### config.mk
export PLATFORM = asap7
export DESIGN_NAME = pkt_rd_ctrl
export DESIGN_NICKNAME = d
export VERILOG_FILES = /design/src/rtl/pkt_buf_pkg.sv /design/src/rtl/pkt_out_fifo.sv /design/src/rtl/pkt_rd_ctrl.sv
export SDC_FILE = /design/constraint.sdc
export NUM_CORES = 1
export LEC_CHECK = 0
export ABC_CLOCK_PERIOD_IN_PS = 330
export BUFFER_PORTS_ARGS = -buffer_cell BUFx2_ASAP7_75t_R
export CAP_MARGIN = 20
export CORE_ASPECT_RATIO = 1.1
export CORE_MARGIN = 0.5
export CORE_UTILIZATION = 40
export CORNER = BC
export CTS_BUF_LIST = BUFx2_ASAP7_75t_R
export CTS_CLUSTER_DIAMETER = 10
export DETAILED_ROUTE_END_ITERATION = 16
export PLACE_DENSITY = 0.66
export SETUP_SLACK_MARGIN = 10.0
export SYNTH_ARGS = -nofsm -noshare
export SYNTH_HDL_FRONTEND = slang
export SYNTH_SLANG_ARGS = --single-unit
### constraint.sdc
# times in ps, capacitances in fF
create_clock -name clk_i -period 330 [get_ports clk_i]
set_input_delay 66 -clock clk_i [delete_from_list [all_inputs] [get_ports clk_i]]
set_output_delay 66 -clock clk_i [all_outputs]
set_load 1 [all_outputs]
### src/rtl/pkt_buf_pkg.sv
// Shared definitions for the single-packet buffer: default widths and the read FSM states.
package pkt_buf_pkg;

  localparam int unsigned BufAwidth = 4;
  localparam int unsigned BufDwidth = 16;

  typedef enum logic [1:0] {
    StIdle,
    StRead,
    StClr
  } rd_state_e;

endpackage

### src/rtl/pkt_out_fifo.sv
// Two-entry synchronous FIFO holding output words with their sop/eop flags.
module pkt_out_fifo
  import pkt_buf_pkg::*;
#(
  parameter int unsigned Width = BufDwidth + 2
) (
  input  logic             clk_i,
  input  logic             srst_i,
  input  logic             push_i,
  input  logic [Width-1:0] wdata_i,
  input  logic             pop_i,
  output logic [Width-1:0] rdata_o,
  output logic             empty_o,
  output logic             full_o,
  output logic [1:0]       usedw_o
);

  logic [Width-1:0] mem_q [2];
  logic [Width-1:0] mem_d [2];
  logic             wr_ptr_q, wr_ptr_d;
  logic             rd_ptr_q, rd_ptr_d;
  logic [1:0]       cnt_q, cnt_d;
  logic             do_push, do_pop;

  always_comb begin
    do_pop   = pop_i && (cnt_q != 2'd0);
    // A push into a full FIFO is only legal when the head leaves in the same cycle.
    do_push  = push_i && ((cnt_q != 2'd2) || do_pop);
    mem_d    = mem_q;
    wr_ptr_d = wr_ptr_q;
    rd_ptr_d = rd_ptr_q;
    if (do_push) begin
      mem_d[wr_ptr_q] = wdata_i;
      wr_ptr_d        = ~wr_ptr_q;
    end
    if (do_pop) begin
      rd_ptr_d = ~rd_ptr_q;
    end
    cnt_d = cnt_q + {1'b0, do_push} - {1'b0, do_pop};
  end

  always_ff @(posedge clk_i) begin
    if (srst_i) begin
      mem_q[0] <= '0;
      mem_q[1] <= '0;
      wr_ptr_q <= 1'b0;
      rd_ptr_q <= 1'b0;
      cnt_q    <= 2'd0;
    end else begin
      mem_q    <= mem_d;
      wr_ptr_q <= wr_ptr_d;
      rd_ptr_q <= rd_ptr_d;
      cnt_q    <= cnt_d;
    end
  end

  assign rdata_o = mem_q[rd_ptr_q];
  assign empty_o = (cnt_q == 2'd0);
  assign full_o  = (cnt_q == 2'd2);
  assign usedw_o = cnt_q;

endmodule

### src/rtl/pkt_rd_ctrl.sv
// Read-side controller: streams a stored packet out of the buffer RAM with sop/eop framing
// under ready backpressure, then pulses clr_o back to the write controller.
module pkt_rd_ctrl
  import pkt_buf_pkg::*;
#(
  parameter int unsigned AWIDTH = BufAwidth,
  parameter int unsigned DWIDTH = BufDwidth
) (
  input  logic              clk_i,
  input  logic              srst_i,
  input  logic              busy_i,
  input  logic [AWIDTH-1:0] wrcnt_i,
  output logic              clr_o,
  output logic              rden_o,
  output logic [AWIDTH-1:0] rdaddr_o,
  input  logic [DWIDTH-1:0] rddata_i,
  output logic [DWIDTH-1:0] data_o,
  output logic              val_o,
  output logic              sop_o,
  output logic              eop_o,
  input  logic              ready_i
);

  localparam logic [AWIDTH:0] CntOne  = 1;
  localparam logic [AWIDTH:0] CntFull = {1'b1, {AWIDTH{1'b0}}};

  rd_state_e       state_q, state_d;
  logic [AWIDTH:0] len_q, len_d;
  logic [AWIDTH:0] issued_q, issued_d;
  logic [AWIDTH:0] xfer_cnt_q, xfer_cnt_d;
  logic            rd_pend_q, rd_pend_d;
  logic            pend_sop_q, pend_sop_d;
  logic            pend_eop_q, pend_eop_d;

  logic              xfer, credit, rden, clr;
  logic              fifo_empty, fifo_full;
  logic [1:0]        fifo_usedw;
  logic [DWIDTH+1:0] fifo_head;

  assign xfer = !fifo_empty && ready_i;

  // Occupancy plus in-flight read may reach 2 only if a word leaves this cycle.
  always_comb begin
    if (fifo_full) begin
      credit = xfer && !rd_pend_q;
    end else begin
      credit = !(fifo_usedw[0] && rd_pend_q) || xfer;
    end
  end

  always_comb begin
    state_d    = state_q;
    len_d      = len_q;
    issued_d   = issued_q;
    xfer_cnt_d = xfer_cnt_q;
    rd_pend_d  = 1'b0;
    pend_sop_d = pend_sop_q;
    pend_eop_d = pend_eop_q;
    rden       = 1'b0;
    clr        = 1'b0;
    unique case (state_q)
      StIdle: begin
        if (busy_i) begin
          len_d      = (wrcnt_i == '0) ? CntFull : {1'b0, wrcnt_i};
          issued_d   = '0;
          xfer_cnt_d = '0;
          state_d    = StRead;
        end
      end
      StRead: begin
        if ((issued_q < len_q) && credit) begin
          rden       = 1'b1;
          issued_d   = issued_q + CntOne;
          rd_pend_d  = 1'b1;
          pend_sop_d = (issued_q == '0);
          pend_eop_d = (issued_q == len_q - CntOne);
        end
        if (xfer) begin
          xfer_cnt_d = xfer_cnt_q + CntOne;
          if (xfer_cnt_q == len_q - CntOne) begin
            state_d = StClr;
          end
        end
      end
      StClr: begin
        clr     = 1'b1;
        state_d = StIdle;
      end
      default: state_d = StIdle;
    endcase
  end

  always_ff @(posedge clk_i) begin
    if (srst_i) begin
      state_q    <= StIdle;
      len_q      <= '0;
      issued_q   <= '0;
      xfer_cnt_q <= '0;
      rd_pend_q  <= 1'b0;
      pend_sop_q <= 1'b0;
      pend_eop_q <= 1'b0;
    end else begin
      state_q    <= state_d;
      len_q      <= len_d;
      issued_q   <= issued_d;
      xfer_cnt_q <= xfer_cnt_d;
      rd_pend_q  <= rd_pend_d;
      pend_sop_q <= pend_sop_d;
      pend_eop_q <= pend_eop_d;
    end
  end

  // Framing flags travel with the RAM word so they stay aligned under backpressure.
  pkt_out_fifo #(
    .Width(DWIDTH + 2)
  ) u_out_fifo (
    .clk_i  (clk_i),
    .srst_i (srst_i),
    .push_i (rd_pend_q),
    .wdata_i({pend_sop_q, pend_eop_q, rddata_i}),
    .pop_i  (xfer),
    .rdata_o(fifo_head),
    .empty_o(fifo_empty),
    .full_o (fifo_full),
    .usedw_o(fifo_usedw)
  );

  assign clr_o    = clr;
  assign rden_o   = rden;
  assign rdaddr_o = issued_q[AWIDTH-1:0];
  assign val_o    = !fifo_empty;
  assign data_o   = fifo_head[DWIDTH-1:0];
  assign sop_o    = fifo_head[DWIDTH+1];
  assign eop_o    = fifo_head[DWIDTH];

endmodule

==> results by group, run 1 <==
Clocking
  – H-tree Lvls: 3
  – Root Driver: BUFx2
  – Reg clk slew, reported paths: 29 ps
  – CTS Buf Count: 9
  – Post-CTS setup buffer count: 0
  – CTS tree: built
  – Sink Count: 60
  – Hold-fix buffers at CTS: 0
  – Worst skew pair latency: 47 ps
  – Worst-case clock buffer depth: 2
  – Post-CTS sizing: 0

Worst setup path
  – R2R depth: 6
  – WS Path Type: reg2out
  – Crit-path slowest cell: DFFHQNx1
  – Top delay family on crit path: compound AO/OA/AOI/OAI gates
  – Max incr delay on CP: 58 ps
  – CP Max Fanout: 8
  – Worst Setup SP: len_q[1]$_SDFFE_PP0P_
  – CP endpoint: rden_o
  – Worst r2r dst: issued_q[1]$_SDFFE_PP0P_
  – Critical Path Most Common Cell: OA211x2
  – Worst path cell trace: INVx1 > OA211x2 > OA211x2 > OA211x2 > BUFx2
  – CP required: 264 ps
  – Reg2reg setup slack: 118 ps
  – CP Data Arrival Time: 224 ps
  – CP Launch Type: flip-flop
  – WP buf/inv: 2
  – Critical path depth: 5
  – Reg2reg start: len_q[1]$_SDFFE_PP0P_
  – CP Capture Type: output pin

Timing
  – Finish-stage setup viols: 0
  – Worst hold slack: 23.9 ps
  – F_max: 3.44 GHz
  – Relative slew slack: 60.9%
  – RSZ-0062 raised after global routing: false
  – Setup ws final: 39.7 ps
  – TNS Setup: 0 ps
  – Min Clock Period, post-route: 290 ps
  – Period utilization: 88.0%
  – Final hold vios: 0
  – Clk_skew: 4.58 ps
  – Slew Limit Fails: 0
  – Worst-margin pin slew: 125 ps

Power and ir drop
  – Clock share of power: 29.0%
  – Sw frac: 31.2%
  – Cell Pwr Density: 11600 nW/um^2
  – Maximum VDD drop: 3.61 mV
  – Gate power share: 19.9%
  – Sw Pwr: 186 uW
  – Sequential share of power: 51.1%
  – Internal power: 410 uW
  – Pleak: 0.0328 uW

Yosys
  – Register area share after synthesis: 37.9%
  – Syn_nets: 391
  – Mapped cell area: 46.2 sq um
  – Seq cells post-synth: 60
  – Cells after Synth: 367
  – Unique masters post-synth: 30
  – Mean Syn Cell Area: 0.126 sq um
  – Ys Warns: 1

Placed design
  – Area after DPL: 50.1 sq um
  – Post-DP HPWL: 522 microns
  – GP Congestion: 0.509
  – Port bufs: 48
  – Place WS: 80.4 ps

Final layout
  – Post-route cell area: 51.4 sq um
  – N_diodes: 0
  – Fin util: 45.7%
  – Final #Nets: 424
  – Synth-to-layout area growth: 11.2%
  – Fraction of layout instances using a drive strength above 1: 46.7%

Floorplan
  – Die Wd: 11.2 microns
  – Starting Density: 41.1%
  – Placeable core area: 112 sq um
  – Chip height: 12.3 microns
  – Num rows: 41
  – I/O Pins: 49
  – Die footprint: 138 sq um

Global routing
  – GRT overflow: 0
  – Vias in the first global route: 2857
  – GRT Util Overall: 6.97%
  – Global-route wire length before repair: 1260 microns
  – Largest net degree at the start of global routing: 53

Route
  – Via count: 3117
  – Vias per inst: 6.40
  – DR iter-0 viols: 24
  – Avg WL per Cell: 1.56 microns
  – Detailed Route WL: 762 microns
  – Remaining DRCs: 0
  – Pre-antenna DRT Iters: 3
  – Routed Antenna Nets: 0

Status
  – Outcome: complete, no violations

Job
  – Max-cap violations: 0

Worst hold path
  – Hold Crit Class: in2reg
-- final cells by class --
cell class	count	area (sq um)
well taps	82	2.39
inverters	44	1.98
clock inverters	7	0.627
multi-input cells	235	24.5
fillers	607	61.0
repair buffers	50	3.73
clock buffers	9	0.656
flip-flops and latches	60	17.5
-- synthesized netlist by cell type, drive strengths merged --
| cell | count | share of area, % |
|---|---|---|
| NAND2 | 63 | 12 |
| DFFHQN | 60 | 38 |
| OA211 | 53 | 13 |
| INV | 44 | 4.3 |
| BUF | 28 | 4.9 |
| OA21 | 26 | 5.7 |
| AND2 | 15 | 2.8 |
| AND3 | 11 | 2.1 |
| XNOR2 | 10 | 3.5 |
| OR2 | 9 | 1.8 |
| AO21 | 7 | 1.3 |
| NOR2 | 7 | 1.3 |
| OR3 | 7 | 1.3 |
| AND4 | 5 | 1.1 |
| XOR2 | 5 | 1.7 |
| AOI21 | 3 | 0.76 |
| OAI21 | 3 | 0.76 |
| AND5 | 2 | 0.51 |
| AO22 | 2 | 0.57 |
| OR4 | 2 | 0.44 |
| AO211 | 1 | 0.51 |
| AO32 | 1 | 0.25 |
| AOI22 | 1 | 0.32 |
| NOR3 | 1 | 0.35 |
| OA31 | 1 | 0.47 |
-- cell usage in the layout (no fill, tap or decap), drive strengths merged --
cell	n
XOR2	5
AND3	11
AND5	2
DFFHQN	60
INV	51
NOR3	1
OR3	7
NOR2	7
XNOR2	10
AO32	1
OA31	1
OA211	53
AND2	15
AND4	5
AOI22	1
NAND2	63
OR2	9
AO21	7
OAI21	3
OA21	26
BUF	59
AO211	1
AOI21	3
AO22	2
OR4	2
-- how the worst min path moves through the flow --
stage                                           from                               end  slack [ps]  depth (start not counted)
floorplan           u_out_fifo.wr_ptr_q$_SDFFE_PP0P_  u_out_fifo.wr_ptr_q$_SDFFE_PP0P_          46                          2
global placement    u_out_fifo.wr_ptr_q$_SDFFE_PP0P_  u_out_fifo.wr_ptr_q$_SDFFE_PP0P_          47                          2
detailed placement  u_out_fifo.wr_ptr_q$_SDFFE_PP0P_  u_out_fifo.wr_ptr_q$_SDFFE_PP0P_          48                          2
CTS                                           srst_i        xfer_cnt_q[0]$_SDFFE_PP0P_          24                          2
global route                                  srst_i        xfer_cnt_q[0]$_SDFFE_PP0P_          22                          2
finish                                        srst_i        xfer_cnt_q[0]$_SDFFE_PP0P_          24                          2
-- through the flow --
step	total power [uW]	cells
finish	596	487
CTS	599	487
floorplan	411	367
global route	613	487
detailed placement	434	471
global placement	434	471
-- cells by family after synthesis --
group                  after synthesis  share of synthesized area, %
XOR/XNOR                            15                          5.21
flip-flops                          60                          37.9
buffers and inverters               72                          9.15
AO/OA/AOI/OAI                       98                          24.1
AND/OR/NAND/NOR                    122                          23.7
-- power groups by stage --
| stage | logic (uW) | clock network (uW) | registers (uW) |
|---|---|---|---|
| after floorplan | 99.9 | 0 | 311 |
| after global placement | 118 | 0 | 316 |
| after detailed placement | 119 | 0 | 316 |
| after CTS | 119 | 175 | 305 |
| after global routing | 125 | 182 | 306 |
| final | 118 | 173 | 305 |
-- flip-flops by register name, indices dropped and copies added (netlist names) --
register             cells
pend_sop_q               1
xfer_cnt_q               5
u_out_fifo.rd_ptr_q      1
state_q                  2
u_out_fifo.usedw_o       2
issued_q                 5
len_q                    5
u_out_fifo.wr_ptr_q      1
pend_eop_q               1
rd_pend_q                1
u_out_fifo.mem_q        36
-- worst register-to-register path, stage delays in order, from the launching register on --
cell	delay [ps]
DFFHQNx1	57
INVx1	20
OA211x2	26
OA211x2	20
OA211x2	28
AND5x1	33
OA31x2	20
-- per-layer routing --
metal  wire, microns  track usage, %  vias to the layer above
M1                 -               -                     1295
M2               320            16.2                     1662
M3               368            13.5                      128
M4                53            2.61                       32
M5                19            1.90                        0
M6                 0               0                        0
M7                 0               0                        -
No activity file was read; power rests on OpenSTA's default activity.
==> inputs of run 2 (changes only) <==
ABC_CLOCK_PERIOD_IN_PS = default   (was 330)
SYNTH_HIERARCHICAL = 1   (was default)
SYNTH_MINIMUM_KEEP_SIZE = 0   (was default)
clock period = 350 ps   (was 330 ps; I/O delays follow)
==> run 2 against run 1 <==
  * Sequential cell count unchanged
  * Utilization shrank 0.84 points
  * Clock power decreased by 18%
  * Design area rose by 2.2%
  * Highest routed layer unchanged
==> results by group, run 2 <==
Clocking
  – H-tree Lvls: 3 (unchanged)
  – Worst-case clock buffer depth: 2 (unchanged)
  – Hold-fix buffers at CTS: 0 (unchanged)
  – Worst skew pair latency: 46 ps (was 47 ps)
  – Reg clk slew, reported paths: 24 ps (was 29 ps)
  – Root Driver: BUFx2 (unchanged)
  – CTS tree: built (unchanged)
  – Post-CTS setup buffer count: 0 (unchanged)
  – CTS Buf Count: 9 (unchanged)
  – Post-CTS sizing: 0 (unchanged)
  – Sink Count: 60 (unchanged)

Final layout
  – Commonest non-fill, non-tap cell in the layout: DFFHQNx1 (was NAND2x1)
  – Synth-to-layout area growth: 10.2% (was 11.2%)
  – Fillers: 599 (was 607)
  – Area of the multi-input gates: 25.9 sq um (was 24.5 sq um)
  – Reg area: 17.5 sq um (unchanged)
  – N_diodes: 0 (unchanged)
  – Final #Nets: 423 (was 424)
  – Max reg flops: 36 (unchanged)
  – Largest Register: u_out_fifo/mem_q (was u_out_fifo.mem_q)
  – Post-route cell area: 52.5 sq um (was 51.4 sq um)
  – Fraction of layout instances using a drive strength above 1: 45.4% (was 46.7%)
  – Most frequent cells in the layout: DFFHQNx1, BUFx2, OA211x2 (was NAND2x1, DFFHQNx1, BUFx2)

Worst setup path
  – R2R depth: 6 (unchanged)
  – CP Launch Type: flip-flop (unchanged)
  – WS Path Type: reg2out (unchanged)
  – Worst path cell trace: AND2x2 > OA211x2 > NOR3x1 > AND2x4 > BUFx2 (was INVx1 > OA211x2 > OA211x2 > OA211x2 > BUFx2)
  – Max incr delay on CP: 62 ps (was 58 ps)
  – Reg2reg start: u_out_fifo/usedw_o[0]$_SDFF_PP0_ (was len_q[1]$_SDFFE_PP0P_)
  – CP Max Fanout: 7 (was 8)
  – Worst r2r dst: u_out_fifo/mem_q[5]$_SDFFE_PP0P_ (was issued_q[1]$_SDFFE_PP0P_)
  – CP required: 280 ps (was 264 ps)
  – Crit-path slowest cell: DFFHQNx1 (unchanged)
  – CP Data Arrival Time: 219 ps (was 224 ps)
  – Reg2reg setup slack: 90 ps (was 118 ps)
  – CP Capture Type: output pin (unchanged)

Route
  – Routed length on M3: 413 microns (was 368 microns)
  – Remaining DRCs: 0 (unchanged)
  – Routed Antenna Nets: 0 (unchanged)
  – Wl on M2: 342 microns (was 320 microns)
  – DR iter-0 viols: 100 (was 24)
  – Pre-antenna DRT Iters: 4 (was 3)
  – Via count: 3297 (was 3117)
  – M4 WL: 61 microns (was 53 microns)
  – Vias per inst: 6.77 (was 6.40)
  – Avg WL per Cell: 1.72 microns (was 1.56 microns)
  – Detailed Route WL: 837 microns (was 762 microns)

Power and ir drop
  – Pleak: 0.0340 uW (was 0.0328 uW)
  – Maximum VDD drop: 3.42 mV (was 3.61 mV)
  – Total power: 543 uW (was 596 uW)
  – Cell Pwr Density: 10400 nW/um^2 (was 11600 nW/um^2)

Yosys
  – Ys Warns: 33 (was 1)
  – Mean Syn Cell Area: 0.130 sq um (was 0.126 sq um)
  – Ranking of synthesized cells by area: DFFHQNx1, OA211x2, NAND2x1, OA21x2, AO21x1 (was DFFHQNx1, OA211x2, NAND2x1, OA21x2, INVx1)
  – Syn_nets: 389 (was 391)
  – Unique masters post-synth: 40 (was 30)
  – Dominant synthesized flop cell: DFFHQNx1 (unchanged)
  – Count leader, synth: DFFHQNx1 (was NAND2x1)
  – Top cells by count, synth: DFFHQNx1, OA211x2, NAND2x1 (was NAND2x1, DFFHQNx1, OA211x2)
  – Area share of the largest cell type after synthesis: 36.8% (was 37.9%)
  – Cells after Synth: 365 (was 367)
  – Asr flop ratio synth: 0% (unchanged)
  – Seq cells post-synth: 60 (unchanged)
  – Leading area contributor after synthesis: DFFHQNx1 (unchanged)
  – Register area share after synthesis: 36.8% (was 37.9%)
  – Mapped cell area: 47.6 sq um (was 46.2 sq um)

Floorplan
  – Die Wd: 11.4 microns (was 11.2 microns)
  – Placeable core area: 117 sq um (was 112 sq um)
  – Die footprint: 142 sq um (was 138 sq um)
  – Chip height: 12.4 microns (was 12.3 microns)
  – Num rows: 42 (was 41)
  – I/O Pins: 49 (unchanged)
  – Starting Density: 40.7% (was 41.1%)

Timing
  – Clk_skew: 3.92 ps (was 4.58 ps)
  – Worst-margin pin slew: 156 ps (was 125 ps)
  – Slew Limit Fails: 0 (unchanged)
  – Min Clock Period, post-route: 289 ps
  – Period utilization: 82.5%
  – Relative slew slack: 51.2% (was 60.9%)
  – RSZ-0062 raised after global routing: false (unchanged)
  – TNS Setup: 0 ps (unchanged)
  – F_max: 3.46 GHz
  – Worst hold slack: 42.8 ps (was 23.9 ps)
  – Final hold vios: 0 (unchanged)
  – Finish-stage setup viols: 0 (unchanged)

Status
  – Outcome: complete, no violations (unchanged)

Placed design
  – Port bufs: 48 (unchanged)
  – Post-DP HPWL: 587 microns (was 522 microns)
  – Area after DPL: 51.4 sq um (was 50.1 sq um)
  – GP Congestion: 0.516 (was 0.509)

Worst hold path
  – Hold depth: 2 (unchanged)
  – Hold Startpoint: srst_i (unchanged)
  – Hold Crit Class: in2reg (unchanged)
  – WHS Endpoint: state_q[0]$_SDFFE_PP0P_ (was xfer_cnt_q[0]$_SDFFE_PP0P_)

Global routing
  – Global-route wire length before repair: 1400 microns (was 1260 microns)
  – GRT overflow: 0 (unchanged)
  – Largest net degree at the start of global routing: 40 (was 53)
  – GRT Util Overall: 7.57% (was 6.97%)
  – Vias in the first global route: 3099 (was 2857)

Job
  – Max-cap violations: 0 (unchanged)
[run 2: cell types whose count changed after synthesis, moves of 3 or more]
cell      previous run  this run
OA211x2             53        48
AO31x2               0         3
AND5x1               2         5
OA31x2               1         4
OA21x2              26        20
NAND2x1             63        44
AOI21x1              3         0
XOR2x2               5         8
AO21x1               7        23
OR3x1                7        10
OR2x2                8         5
AOI211x1             0         3
[run 2: layer usage]
metal  share of wire (%)  up-vias  global-route usage (%)
M6                     0        0                       0
M3                    49      142                    15.5
M4                   7.3       34                    2.58
M5                   2.4        0                    2.45
M2                    41     1787                    16.3
M7                     0        -                       0
M1                     -     1334                       -
[run 2: worst max path at each step]
stage,from,end,slack [ps],cells past startpoint
3_3_place_gp,u_out_fifo/usedw_o[0]$_SDFF_PP0_,u_out_fifo/mem_q[4]$_SDFFE_PP0P_,93,6
6_report,u_out_fifo/usedw_o[0]$_SDFF_PP0_,rden_o,61,5
3_5_place_dp,u_out_fifo/usedw_o[0]$_SDFF_PP0_,u_out_fifo/mem_q[5]$_SDFFE_PP0P_,87,6
2_1_floorplan,u_out_fifo/usedw_o[0]$_SDFF_PP0_,u_out_fifo/mem_q[25]$_SDFFE_PP0P_,128,8
5_1_grt,u_out_fifo/usedw_o[0]$_SDFF_PP0_,rden_o,54,5
4_1_cts,u_out_fifo/usedw_o[0]$_SDFF_PP0_,rden_o,61,5
[run 2: cell type report]
class,count,area share [%]
flip-flops and latches,60,33.4
inverters,44,3.81
clock buffers,9,1.25
well taps,84,4.67
repair buffers,49,6.84
clock inverters,6,0.778
multi-input cells,235,49.3
[run 2: cell families after synthesis]
logic type	synth area share (%)
simple gates	20.6
buf+inv	8.91
xor+xnor	5.76
flops	36.8
compound gates	28.0
[run 2: stage by stage]
stage	instances	setup WS, ps	utilization [%]
floorplan	365	128	-
global route	487	53.6	44.9
CTS	487	61.2	44.9
detailed placement	472	86.9	43.9
global placement	472	92.6	43.9
finish	487	61.2	44.9
[run 2: report_power, final]
group | internal, uW | total (uW) | leakage (uW) | switching [uW]
registers | 274 | 286 | 0.00985 | 12.0
clock network | 41.4 | 141 | 0.000652 | 100
logic | 63.0 | 116 | 0.0235 | 53.0
total | 378 | 543 | 0.0340 | 165
[run 2: worst max-delay path: cells and delay by family, from the launching register on]
family / cells / cell delay [ps]
simple gates: 3 / 72
buf+inv: 1 / 15
compound gates: 1 / 25
flops: 1 / 62
